$ cat config.mk
export PLATFORM = asap7
export DESIGN_NAME = soc_system_onchip_mem_arbiter
export DESIGN_NICKNAME = d
export VERILOG_FILES = /design/src/rtl/soc_system_mem_arb_pkg.sv /design/src/rtl/soc_system_mem_arb_grant.sv /design/src/rtl/soc_system_onchip_mem_arbiter.sv
export SDC_FILE = /design/constraint.sdc
export NUM_CORES = 1
export LEC_CHECK = 0
export BUFFER_PORTS_ARGS = -buffer_cell BUFx4_ASAP7_75t_R
export CORE_AREA = 2 2 14 14.2
export CORNER = TC
export CTS_BUF_LIST = BUFx4_ASAP7_75t_R
export DETAILED_ROUTE_END_ITERATION = 8
export DIE_AREA = 0 0 16 16.2
export GPL_TIMING_DRIVEN = 0
export MAX_ROUTING_LAYER = M5
export PLACE_DENSITY = 0.72
export RECOVER_POWER = 100
export REMOVE_ABC_BUFFERS = 1
export SLEW_MARGIN = 20
export SYNTH_ARGS = -nofsm -noshare
export SYNTH_HDL_FRONTEND = slang
export SYNTH_SLANG_ARGS = --single-unit
export TNS_END_PERCENT = 20
$ cat constraint.sdc
# times in ps, capacitances in fF
create_clock -name clk -period 386 [get_ports clk]
set_input_delay 38.6 -clock clk [delete_from_list [all_inputs] [get_ports clk]]
set_output_delay 38.6 -clock clk [all_outputs]
set_load 5 [all_outputs]
$ cat src/rtl/soc_system_mem_arb_pkg.sv
// soc_system_mem_arb_pkg: shared types, response codes and default sizing for the on-chip memory arbiter
package soc_system_mem_arb_pkg;
  typedef enum logic [1:0] {IDLE, OWN0, OWN1} arb_state_t;
  localparam logic [1:0] RESP_OKAY = 2'b00;
  localparam logic [1:0] RESP_SLVERR = 2'b10;
  localparam int ADDR_W_DEF = 14;
  localparam int DATA_W_DEF = 64;
  localparam int DEPTH_DEF = 12500;
  localparam int MAX_HOLD_DEF = 4;
endpackage

$ cat src/rtl/soc_system_mem_arb_grant.sv
// soc_system_mem_arb_grant: two-requester grant FSM with bounded hold under contention
module soc_system_mem_arb_grant
  import soc_system_mem_arb_pkg::*;
#(
  parameter int MAX_HOLD = MAX_HOLD_DEF
) (
  input  logic clk,
  input  logic reset_n,
  input  logic req0,
  input  logic req1,
  output logic gnt0,
  output logic gnt1
);
  localparam int HW = $clog2(MAX_HOLD + 2);
  arb_state_t state, state_d;
  logic [HW-1:0] hold_cnt, hold_d;
  logic last_grant, last_grant_d, pick1, any, both, cap;
  always_comb begin
    both = req0 & req1;
    cap = hold_cnt == HW'(MAX_HOLD);
    any = (req0 | req1) & reset_n;
    // contention in OWNn flips to the other requester exactly when the hold cap is reached
    pick1 = state == IDLE ? req1 & (!req0 | !last_grant) : both ? ((state == OWN1) ^ cap) : req1;
    gnt0 = any & !pick1;
    gnt1 = any & pick1;
    state_d = !(req0 | req1) ? IDLE : pick1 ? OWN1 : OWN0;
    hold_d = (state != IDLE && both && !cap) ? hold_cnt + 1'b1 : '0;
    last_grant_d = any ? pick1 : last_grant;
  end
  always_ff @(posedge clk or negedge reset_n) begin
    if (!reset_n) begin
      state <= IDLE;
      hold_cnt <= '0;
      last_grant <= 1'b1;
    end else begin
      state <= state_d;
      hold_cnt <= hold_d;
      last_grant <= last_grant_d;
    end
  end
endmodule

$ cat src/rtl/soc_system_onchip_mem_arbiter.sv
// soc_system_onchip_mem_arbiter: arbitrates two requesters onto one single-port RAM
module soc_system_onchip_mem_arbiter
  import soc_system_mem_arb_pkg::*;
#(
  parameter int ADDR_W = ADDR_W_DEF,
  parameter int DATA_W = DATA_W_DEF,
  parameter int DEPTH = DEPTH_DEF,
  parameter int MAX_HOLD = MAX_HOLD_DEF
) (
  input  logic                clk,
  input  logic                reset_n,
  input  logic [ADDR_W-1:0]   m0_address,
  input  logic [DATA_W/8-1:0] m0_byteenable,
  input  logic                m0_read,
  input  logic                m0_write,
  input  logic [DATA_W-1:0]   m0_writedata,
  output logic                m0_waitrequest,
  output logic [DATA_W-1:0]   m0_readdata,
  output logic                m0_readdatavalid,
  output logic [1:0]          m0_response,
  input  logic [ADDR_W-1:0]   m1_address,
  input  logic [DATA_W/8-1:0] m1_byteenable,
  input  logic                m1_read,
  input  logic                m1_write,
  input  logic [DATA_W-1:0]   m1_writedata,
  output logic                m1_waitrequest,
  output logic [DATA_W-1:0]   m1_readdata,
  output logic                m1_readdatavalid,
  output logic [1:0]          m1_response,
  output logic [ADDR_W-1:0]   mem_address,
  output logic [DATA_W/8-1:0] mem_byteenable,
  output logic                mem_chipselect,
  output logic                mem_write,
  output logic [DATA_W-1:0]   mem_writedata,
  output logic                mem_clken,
  input  logic [DATA_W-1:0]   mem_readdata
);
  logic gnt0, gnt1, gnt, wr, in_range, rd_gnt;
  logic rv_valid, rv_owner, rv_err;
  logic [DATA_W-1:0] rdata;
  soc_system_mem_arb_grant #(.MAX_HOLD(MAX_HOLD)) u_grant (
    .clk(clk), .reset_n(reset_n),
    .req0(m0_read | m0_write), .req1(m1_read | m1_write),
    .gnt0(gnt0), .gnt1(gnt1)
  );
  always_comb begin
    gnt = gnt0 | gnt1;
    mem_address = gnt1 ? m1_address : m0_address;
    mem_writedata = gnt1 ? m1_writedata : m0_writedata;
    wr = gnt1 ? m1_write : m0_write;
    in_range = {1'b0, mem_address} < (ADDR_W + 1)'(DEPTH);
    // out-of-range accesses are still granted but never reach the RAM
    mem_chipselect = gnt & in_range;
    mem_write = mem_chipselect & wr;
    mem_byteenable = gnt ? (gnt1 ? m1_byteenable : m0_byteenable) : '0;
    mem_clken = reset_n;
    rd_gnt = gnt & !wr;
    m0_waitrequest = !gnt0;
    m1_waitrequest = !gnt1;
    rdata = rv_err ? '0 : mem_readdata;
    m0_readdata = rdata;
    m1_readdata = rdata;
    m0_readdatavalid = rv_valid & !rv_owner;
    m1_readdatavalid = rv_valid & rv_owner;
    m0_response = (m0_readdatavalid & rv_err) ? RESP_SLVERR : RESP_OKAY;
    m1_response = (m1_readdatavalid & rv_err) ? RESP_SLVERR : RESP_OKAY;
  end
  always_ff @(posedge clk or negedge reset_n) begin
    if (!reset_n) begin
      rv_valid <= 1'b0;
      rv_owner <= 1'b0;
      rv_err <= 1'b0;
    end else begin
      rv_valid <= rd_gnt;
      rv_owner <= gnt1;
      rv_err <= !in_range;
    end
  end
endmodule

==> Yosys cells after proc, flatten, opt, wreduce, memory -nomap -nowiden <==
Index checks and enable logic that the tools add are counted.
{ "totals": {"register_bits": 9, "latchBits": 0, "ram_bits": 0, "romBits": 0, "out_inout_bits": 225, "mem_count": 0} }
{ "op_classes": {"addsub": 1, "mul": 0, "div_mod_pow": 0, "n_lt_le_gt_ge": 1, "eq_ne": 2, "shifts": 0, "muxes": 13, "n_bitwise": 18, "reduce_logical": 13} }
{ "op_table": {"columns": ["operator", "count"], "rows": [
  ["$mux 64", 2],
  ["$mux 8", 2],
  ["$lt 14x14->1 const B", 1],
  ["$mux 14", 1],
  ["$and 1x1->1", 12],
  ["$logic_not 1->1", 9],
  ["$mux 2", 4],
  ["$or 1x1->1", 5],
  ["$add 3x1->3 const B", 1],
  ["$eq 3x3->1 const B", 1],
  ["$mux 1", 3],
  ["$mux 3", 1],
  ["$eq 2x2->1 const B", 1],
  ["$logic_and 1x1->1", 2],
  ["$logic_not 2->1", 1],
  ["$reduce_bool 2->1", 1],
  ["$xor 1x1->1", 1]
]} }

==> Longest topological paths before layout <==
Gate-level depths: netlist (run 1).
{ "depth": {"depth_word": 10, "mapped_depth": 8, "mapped_depth_nobuf": 7} }

==> Cells and area by module <==
Synthesis (run 1) repeated with hierarchy kept, for this count alone.
{ "hier_totals": {"cells_unflattened": 393, "area_unflattened_um2": 36.785} }
{ "by_module_without_submodules": {"columns": ["mod", "instances", "cells_per_inst", "area_each_um2", "seq_area_each_um2"], "rows": [
  ["soc_system_onchip_mem_arbiter", 1, 360, 31.930, 1.137],
  ["soc_system_mem_arb_grant", 1, 33, 4.855, 2.274]
]} }

==> Worst setup path after synthesis (run 1) <==
Ideal clock, no wire load.
{ "synth_timing": {"path_kind": "flip-flop to output port", "from": "register u_grant.state[0]", "to": "output mem_write", "arrival_time_ps": 304.7, "t_required_ps": 347.4, "slack_ps": 42.7, "stages_incl_launch_ff": 7, "path_buffers": 0, "path_cell_list": "DFFASRHQNx1 > OA211x2 > AO21x2 > OR3x2 > OR5x1 > AOI22x1 > OA211x2"} }
{ "synth_between": {"elab_chain_len": 9, "word_cells_on_any_way": 14, "cone_classes": "order compare: 1; eq/ne: 1; mux: 4; bitwise: 6; reduce/logical: 2"} }
{ "synth_lines": {"columns": ["element", "line_no", "source"], "rows": [
  ["start, declared", "soc_system_mem_arb_grant.sv:15", "arb_state_t state, state_d;"],
  ["start signal, assigned", "soc_system_mem_arb_grant.sv:36", "state <= state_d;"],
  ["$eq 2x2->1", "soc_system_mem_arb_grant.sv:23", "pick1 = state == IDLE ? req1 & (!req0 | !last_grant) : both ? ((state == OWN1) ^ cap) : req1;"],
  ["$xor 1x1->1", "soc_system_mem_arb_grant.sv:23", null],
  ["$mux 1", "soc_system_mem_arb_grant.sv:23", null],
  ["$mux 1 (*)", "soc_system_mem_arb_grant.sv:23", null],
  ["$and 1x1->1 or $logic_not 1->1 (tied branches)", "soc_system_mem_arb_grant.sv:25, soc_system_mem_arb_grant.sv:24", null],
  ["$mux 14 or $and 1x1->1 (tied branches)", "soc_system_onchip_mem_arbiter.sv:48, soc_system_mem_arb_grant.sv:24", null],
  ["$lt 14x14->1 or $or 1x1->1 (tied branches)", "soc_system_onchip_mem_arbiter.sv:51, soc_system_onchip_mem_arbiter.sv:47", null],
  ["$and 1x1->1", "soc_system_onchip_mem_arbiter.sv:53", "mem_chipselect = gnt & in_range;"],
  ["$and 1x1->1 (*)", "soc_system_onchip_mem_arbiter.sv:54", "mem_write = mem_chipselect & wr;"],
  ["end, declared", "soc_system_onchip_mem_arbiter.sv:33", "output logic mem_write,"]
]} }
Every way passes the cells marked *; elsewhere a longest branch is shown, timed or not.

==> Worst setup path in the final report (run 1) <==
{ "layout_timing": {"from": "register u_grant.state[1]", "to": "output mem_write"} }
The elaborated chain is that of the path after synthesis.

==> impl_metrics.toml, run 1 <==
[outcome]
status = "complete, but fails checks"
violations = "negative setup slack"

[setup_path]
crit_required_ps = 347
cp.arrival_ps = 391
end_kind = "output port"
cp-start-kind = "flip-flop"
cp_max_fo = 4
critPathKind = "reg -> out"

[cells_and_area]
nets = 1061
layout.cells.non_filler = 906
final_layout_size_suffix_gt1_frac = 0.8178
postLayoutCoreUtil = 0.6155
diodes = 0
area_delta_synth_final_pct = 131.8

[timing]
setup_slack_ps = -43.35
relSlewSlack = 0.7663
fin_crit_sh = 1.112
drv_slew = 0
worst_slew_pin_slew_ps = 74.78
grt_setup_unrepaired = "yes"
layout_min_cycle_time_ps = 429.3
max_freq_ghz = 2.329
setup-violations-final = 81
hold_viol_final = 0
finClkSkew_ps = 1.212

[placed_design]
place.gp.congestion = 0.7477
hpwl_um = 2654
io_buffer_count = 464
placed_cells = 872

[power]
seq_power_share = 0.053
total_power_mw = 0.6714
p_int_mw = 0.3526
clockPowerShare = 0.041
peakVddDrop_uv = 1393
comb_power_share = 0.906
p_switching_mw = 0.3187
power.density_nw_per_um2 = 7694
swShare = 0.4747
power.leakage_nw = 94.61

[synth]
synth_xor_area_frac = 0.004260
synthSimpleGateAreaFrac = 0.3989
yosysMostFrequentCell = "AND2x2"
synth_compound_gate_area_share = 0.2905
synthArstFlopShare = 1.000
yosys_warnings = 1
synth_comb_area_leader = "simple AND/OR/NAND/NOR gates"
avgSynthCellArea_um2 = 0.09435
yosysTopAreaCell = "AND2x2"
synth_top_area_frac = 0.3277
synth_ff_type = "DFFASRHQNx1"
ys_seq_area_frac = 0.09063
synth_area_leaders = "AND2x2 (33%), AO21x1 (18%), BUFx2 (17%), DFFASRHQNx1 (9.1%), AO32x1 (2.5%)"
syn_area_um2 = 37.65
synth_cell_types = 32
synth_cells = 399
yosys.area_share.adder = 0
yosys-top-cells-count = "AND2x2 (141), BUFx2 (87), AO21x1 (76)"
ys_ff_latch = 9

[global_route]
grt_pass1_vias = 5493
grt_pass1_wl_um = 4049
grt_max_degree = 44
gr-total-overflow = 0
grt_util_all_layers = 0.1713

[clock_tree]
clk_latency_ps = 46
numCtsBuffers = 3
cts_num_sinks = 9
cts.path.max_buffers = 2
clk_pin_slew_worst_paths_ps = 14
cts_tree = "done"
cts-root-buf = "BUFx4"
cts_max_level = 1

[die]
die_w_um = 16
start_util = 0.2655
io_pins = 467
num_rows = 44
die_h_um = 16.20
coreArea_um2 = 141.8
floorplan.die_area_um2 = 259.2

[routing]
routed_wl_um = 3008
dr.pass1.iters = 4
drtIter0Drc = 66
postRouteAntennaNets = 0
post_drt_wl_per_cell_um = 3.320
vias_per_cell = 6.402
drc = 0
vias = 5800

[job]
maxCapViolCount = 0

[worst_hold_path]
hold_class = "in -> async"
## path summary, 6_finish.rpt
check	from	to	slack [ps]	cells after the start
worst min register to register	u_grant.last_grant	u_grant.last_grant	57	1
min in group clk	m0_write	rv_valid	47	3
worst max register to register	u_grant.state[1]	rv_err	42	10
max in group asynchronous	reset_n	u_grant.last_grant	348	2
worst min-delay path	reset_n	rv_owner	8	2
worst max-delay path	u_grant.state[1]	mem_write	-43	9
## power groups by stage
| stage | Sequential [mW] | Clock (mW) | Combinational [mW] |
|---|---|---|---|
| final | 0.0357 | 0.0277 | 0.608 |
| after global routing | 0.0364 | 0.0288 | 0.627 |
| after CTS | 0.0357 | 0.0278 | 0.608 |
| after detailed placement | 0.0381 | 0 | 0.565 |
| after global placement | 0.0438 | 0 | 0.551 |
| after floorplan | 0.0422 | 0 | 0.303 |
## cell families (layout without fill, tap and decap cells)
kind of cell,Yosys count,after routing
buffers and inverters,111,520
XOR/XNOR,1,1
flip-flops,9,9
AO/OA/AOI/OAI,109,109
AND/OR/NAND/NOR,167,168
other,2,11
## per-stage QoR
step / TNS, ps / cell area (um2) / hold WS, ps / setup slack (ps)
2_1_floorplan: -14017 / 30.76 / 11.93 / -203.0
5_1_grt: -3421 / 87.26 / 8.324 / -54.21
4_1_cts: -2134 / 86.74 / 8.130 / -42.65
6_report: -2516 / 87.26 / 8.289 / -43.35
3_5_place_dp: -9037 / 81.84 / 43.44 / -163.5
3_3_place_gp: -20408 / 80.69 / 42.96 / -290.9
## cells in the final DEF, fill, tap and decap left out, drive strengths merged, types with 4 or more instances in the layout
cell,n
NAND2,5
OAI21,4
AO32,8
BUF,499
OA211,7
INV,20
OA21,5
TIEHI,9
OR3,4
AND2,141
AND4,4
AO21,77
DFFASRHQN,9
## cell type report
class / instances / area, um2
Clock buffer: 4 / 0.4082
Fill cell: 793 / 54.51
Inverter: 17 / 1.254
Multi-Input combinational cell: 278 / 26.36
Sequential cell: 9 / 3.412
Tap cell: 88 / 2.566
Tie cell: 11 / 0.4811
Timing Repair Buffer: 495 / 52.31
Timing Repair inverter: 4 / 0.4666
## registers in the layout (all words and copies together), names as in the netlist
register and cells:
u_grant.hold_cnt 3, u_grant.state 2, rv_err 1, rv_owner 1, rv_valid 1, u_grant.last_grant 1
## worst max-delay path, cell delays in order (launching register included)
cell and delay (ps):
DFFASRHQNx1 63, OA211x2 49, AO21x2 27, OR3x4 54, BUFx16f 28, BUFx12f 21, AO21x1 25, NAND2x1 20
OA211x2 31, BUFx6f 20
## per-layer routing
layer / part of all wire / wire length, um / GRT usage / vias to the layer above
M7: 0 / 0 / - / -
M6: 0 / 0 / - / 0
M5: 0.17 / 505 / 0.1114 / 0
M4: 0.14 / 413 / 0.08183 / 330
M3: 0.36 / 1081 / 0.2130 / 659
M2: 0.33 / 1007 / 0.2535 / 2729
M1: - / - / - / 2082
## timing repair
action	in CTS	in global routing
pin swaps	13	9
hold buffers	1	0
endpoints found under the setup margin	89	85
setup buffers	19	3
gates resized for setup	67	6
cloned	6	1
hold endpoints to repair	9	0
(Power assumes the default switching activity.)
==> inputs of run 2 (changes only) <==
==> constraint.sdc (replaced) <==
# times in ps, capacitances in fF
create_clock -name clk -period 520 [get_ports clk]
set_input_delay 52 -clock clk [delete_from_list [all_inputs] [get_ports clk]]
set_output_delay 52 -clock clk [all_outputs]
set_load 5 [all_outputs]
==> run 2 against run 1 <==
Largest cell class unchanged. Register-to-register slack gained 100 ps. Clock skew is essentially flat. The run now ends clean. Non-clock buffer count shrank 23. Cell area shrank 5.6%. Cell count shrank 3.0%. First-iteration DRC count grew 74%. Wire length shrank 3.3%. Power shrank 31%. Core utilization shrank 3.4 points.
==> impl_metrics.toml, run 2 (same netlist as run 1, synthesis figures left out) <==
[worst_hold_path]
hold_class = "in -> async"

[setup_path]
end_kind = "output port"
critPathKind = "reg -> out"
cp-start-kind = "flip-flop"
cp.arrival_ps = 458
cp_max_fo = 86
crit_required_ps = 468

[timing]
grt_setup_unrepaired = "no"
worst_slew_pin_slew_ps = 75.53
fin_crit_sh = 0.9798
max_freq_ghz = 1.963
drv_slew = 0
relSlewSlack = 0.7640
layout_min_cycle_time_ps = 509.5
setup-violations-final = 0
finClkSkew_ps = 1.250
tns_ps = 0
hold_viol_final = 0

[clock_tree]
cts_max_level = 1
cts.path.max_buffers = 2
cts_tree = "done"
cts_num_sinks = 9
numCtsBuffers = 3
clk_latency_ps = 46
holdBufCountCts = 0
cts-root-buf = "BUFx4"
clk_pin_slew_worst_paths_ps = 14

[routing]
post_drt_wl_per_cell_um = 3.308
route.m4.wl_um = 421
dr.pass1.iters = 4
dr_wl_m3_um = 1031
vias_per_cell = 6.429
drc = 0
postRouteAntennaNets = 0
vias = 5651
routed_wl_um = 2908
drtIter0Drc = 115
wl_m2_um = 959

[cells_and_area]
top_register = "u_grant.hold_cnt"
final_layout_size_suffix_gt1_frac = 0.8116
nets = 1034
final_cell_area_um2 = 82.38
postLayoutCoreUtil = 0.5810
layout_common_cells = "BUFx4 (467), AND2x2 (141), AO21x1 (76), INVx1 (16)"
area_delta_synth_final_pct = 118.8
top_regs = "u_grant.hold_cnt: 3 flops, u_grant.state: 2 flops"
fillers = 801
diodes = 0
layout_commonest_cell = "BUFx4"
largest_reg_flops = 3

[die]
die_h_um = 16.20
coreArea_um2 = 141.8
num_rows = 44
die_w_um = 16
start_util = 0.2655
io_pins = 467
floorplan.die_area_um2 = 259.2

[power]
seq_power_share = 0.060
p_switching_mw = 0.2264
swShare = 0.4861
clockPowerShare = 0.044
power.density_nw_per_um2 = 5655
peakVddDrop_uv = 1018
p_int_mw = 0.2393
comb_power_share = 0.896
power.leakage_nw = 85.87

[job]
maxCapViolCount = 0

[global_route]
grt_util_all_layers = 0.1658
grt_max_degree = 87
grt_pass1_vias = 5279
gr-total-overflow = 0
grt_pass1_wl_um = 3914

[placed_design]
place.gp.congestion = 0.7477
hpwl_um = 2654
dpl_cell_area_um2 = 81.84
io_buffer_count = 464

[outcome]
status = "complete, no violations"
## run 2: metal layers
metal | part of all wire | global-route usage | up-vias
M1 | - | - | 2028
M2 | 0.33 | 0.2441 | 2648
M3 | 0.35 | 0.2029 | 643
M4 | 0.14 | 0.08377 | 332
M5 | 0.17 | 0.1087 | 0
M6 | 0 | - | 0
M7 | 0 | - | -
## run 2: worst max-delay path, cell delays in order, from the launching register on
cell,delay [ps]
DFFASRHQNx1,70
OA211x2,49
AO21x2,37
OR3x4,53
BUFx16f,27
INVx13,27
OR5x1,36
AOI22x1,18
OA211x2,35
BUFx4,32
## run 2: final timing paths
check                              startpoint                  to  slack (ps)  cells past startpoint
setup / recovery             u_grant.state[0]           mem_write          10                      9
hold / removal                        reset_n            rv_owner           6                      1
max in group asynchronous             reset_n  u_grant.last_grant         478                      1
min in group clk           u_grant.last_grant  u_grant.last_grant          58                      1
setup reg to reg             u_grant.state[0]              rv_err         144                      8
hold reg to reg            u_grant.last_grant  u_grant.last_grant          58                      1
## run 2: what timing repair did
action                                  4_1_cts  5_1_grt
pin swaps                                     1        1
resized for setup                            14        0
cloned                                        1        0
endpoints found under the setup margin       83        2
setup buffers                                 1        1
## run 2: stage by stage
stage / hold slack (ps) / instances / setup WS, ps / total power, mW
6_report: 6.087 / 879 / 10.49 / 0.4659
3_5_place_dp: 56.84 / 872 / -48.19 / 0.4478
4_1_cts: 6.134 / 878 / 16.41 / 0.4711
2_1_floorplan: 25.33 / 314 / -82.44 / 0.2560
3_3_place_gp: 56.36 / 866 / -175.2 / 0.4418
5_1_grt: 6.835 / 879 / 0.3977 / 0.4807
## run 2: area by class of cell
cell class / instances / area, um2 / area share
Inverter: 17 / 0.9185 / 0.01115
Multi-Input combinational cell: 278 / 26.24 / 0.3186
Tap cell: 88 / 2.566 / 0.03115
Tie cell: 11 / 0.4811 / 0.005841
Clock buffer: 4 / 0.4082 / 0.004956
Timing Repair Buffer: 472 / 48.35 / 0.5869
Sequential cell: 9 / 3.412 / 0.04142
## run 2: power groups by stage
stage / logic [mW] / registers, mW / clock network [mW]
final: 0.418 / 0.0278 / 0.0205
after global routing: 0.431 / 0.0283 / 0.0214
after CTS: 0.422 / 0.0279 / 0.0207
after detailed placement: 0.420 / 0.0283 / 0
after global placement: 0.409 / 0.0325 / 0
after floorplan: 0.225 / 0.0313 / 0
==> inputs of run 3 (changes only) <==
--- a/config.mk
+++ b/config.mk
@@ -11,7 +11,7 @@
 export CTS_BUF_LIST = BUFx4_ASAP7_75t_R
 export DETAILED_ROUTE_END_ITERATION = 8
 export DIE_AREA = 0 0 16 16.2
-export GPL_TIMING_DRIVEN = 0
+export GPL_TIMING_DRIVEN = 1
 export MAX_ROUTING_LAYER = M5
 export PLACE_DENSITY = 0.72
 export RECOVER_POWER = 100
==> run 3 against run 2 <==
The run now ends with negative setup slack unresolved. Combinational power fell by 1%. Global-route usage down 0.073 points. Sequential share of layout area is 0.060 points higher. Via count fell by 1.3%. Core utilization decreased by 0.83 points. Maximum frequency decreased by 2.3%. Sequential power shrank 2%. Critical path type unchanged. Largest cell class unchanged. Largest power group unchanged.
==> impl_metrics.toml, run 3 (same netlist as run 1, synthesis figures left out) <==
[global_route]
grt_pass1_vias = 5250
grt_max_degree = 78
gr-total-overflow = 0
grt_pass1_wl_um = 3901
grt_util_all_layers = 0.1650

[setup_path]
r2r-end = "rv_err"
cp-endpoint = "mem_write"
r2r-start = "u_grant.state[0]"
rr_worst_depth = 7
cp.arrival_ps = 470
cp_max_fo = 77
critPathKind = "reg -> out"
ff2ff_setup_slack_ps = 140
cp-start-kind = "flip-flop"
setup.worst_path.start = "u_grant.state[0]"
crit_required_ps = 468
end_kind = "output port"

[routing]
drc = 0
vias_per_cell = 6.391
vias = 5579
dr.pass1.iters = 4
routed_wl_um = 2907
post_drt_wl_per_cell_um = 3.330
postRouteAntennaNets = 0
drtIter0Drc = 125

[power]
power.density_nw_per_um2 = 5637
power.leakage_nw = 83.97
peakVddDrop_uv = 1303
total_power_mw = 0.4577

[timing]
setup_slack_ps = -1.545
relSlewSlack = 0.3024
setup-violations-final = 1
hold_viol_final = 0
drv_slew = 0
max_freq_ghz = 1.917
worst_slew_pin_slew_ps = 223.2
tns_ps = -1.545
grt_setup_unrepaired = "no"
finClkSkew_ps = 2.377
fin_crit_sh = 1.003
layout_min_cycle_time_ps = 521.5

[die]
num_rows = 44
die_w_um = 16
floorplan.die_area_um2 = 259.2
io_pins = 467
coreArea_um2 = 141.8
die_h_um = 16.20
start_util = 0.2655

[clock_tree]
clk_latency_ps = 48
cts-root-buf = "BUFx4"
clk_pin_slew_worst_paths_ps = 16
numCtsBuffers = 3
cts.repair.resized = 0
cts_max_level = 1
cts.path.max_buffers = 2
cts_tree = "done"
holdBufCountCts = 0
post-cts-setup-buffers = 0
cts_num_sinks = 9

[cells_and_area]
top_register = "u_grant.hold_cnt"
nets = 1028
layout_commonest_cell = "BUFx4"
final_layout_size_suffix_gt1_frac = 0.8076
area_delta_synth_final_pct = 115.7
diodes = 0
top_regs = "u_grant.hold_cnt: 3 flops, u_grant.state: 2 flops"
layout_common_cells = "BUFx4 (466), AND2x2 (141), AO21x1 (77), INVx1 (16)"
largest_reg_flops = 3

[outcome]
status = "complete, but fails checks"
violations = "negative setup slack"

[placed_design]
io_buffer_count = 464
hpwl_um = 2664
place.gp.congestion = 0.7454

[job]
maxCapViolCount = 0

[worst_hold_path]
hold_class = "in -> async"
## run 3: per-stage QoR
| stage | area (um2) | hold WS (ps) | setup slack [ps] | utilization | cells |
|---|---|---|---|---|---|
| 2_1_floorplan | 30.76 | 25.33 | -82.44 | - | 314 |
| 4_1_cts | 81.43 | 3.809 | 32.78 | 0.5744 | 873 |
| 3_3_place_gp | 81.06 | 56.73 | 88.01 | 0.5718 | 869 |
| 3_5_place_dp | 81.06 | 57.09 | 83.22 | 0.5718 | 869 |
| 6_report | 81.20 | 4.730 | -1.545 | 0.5727 | 873 |
| 5_1_grt | 81.20 | 3.988 | 6.179 | 0.5727 | 873 |
## run 3: report_power, final
part	internal, mW	switching (mW)	total [mW]	leakage (nW)
combinational	0.200	0.212	0.412	82.1
clock	0.0108	0.00778	0.0186	0.409
sequential	0.0221	0.00514	0.0272	1.47
total	0.233	0.225	0.458	84.0
## run 3: how the worst min path moves through the flow
stage,slack (ps),cells after the start,startpoint,to
floorplan,25,0,reset_n,u_grant.last_grant
global placement,57,1,reset_n,rv_err
detailed placement,57,1,reset_n,rv_err
CTS,4,1,reset_n,rv_err
global route,4,1,reset_n,rv_err
finish,5,1,reset_n,rv_err
## run 3: cell type report
type	instances	area, um2
clock buffers	3	0.3062
fillers	790	60.58
clock inverters	1	0.05832
tie cells	11	0.4811
well taps	88	2.566
flip-flops and latches	9	3.412
inverters	17	0.7582
multi-input cells	277	25.92
repair buffers	467	47.69
## run 3: metal layers
layer	global-route usage	wire, um	vias to the layer above
M1	-	-	2014
M2	0.2388	957	2596
M3	0.1976	1011	637
M4	0.08735	428	332
M5	0.1151	511	0
M6	-	0	0
M7	-	0	-
## run 3: worst max-delay path, cell delays in order, from the launching register on
cell and delay [ps]:
DFFASRHQNx1 69, OA211x2 50, AO21x1 36, OR3x2 46, BUFx6f 30, AO21x1 51
NAND2x1 23, OA211x2 31, BUFx4 29
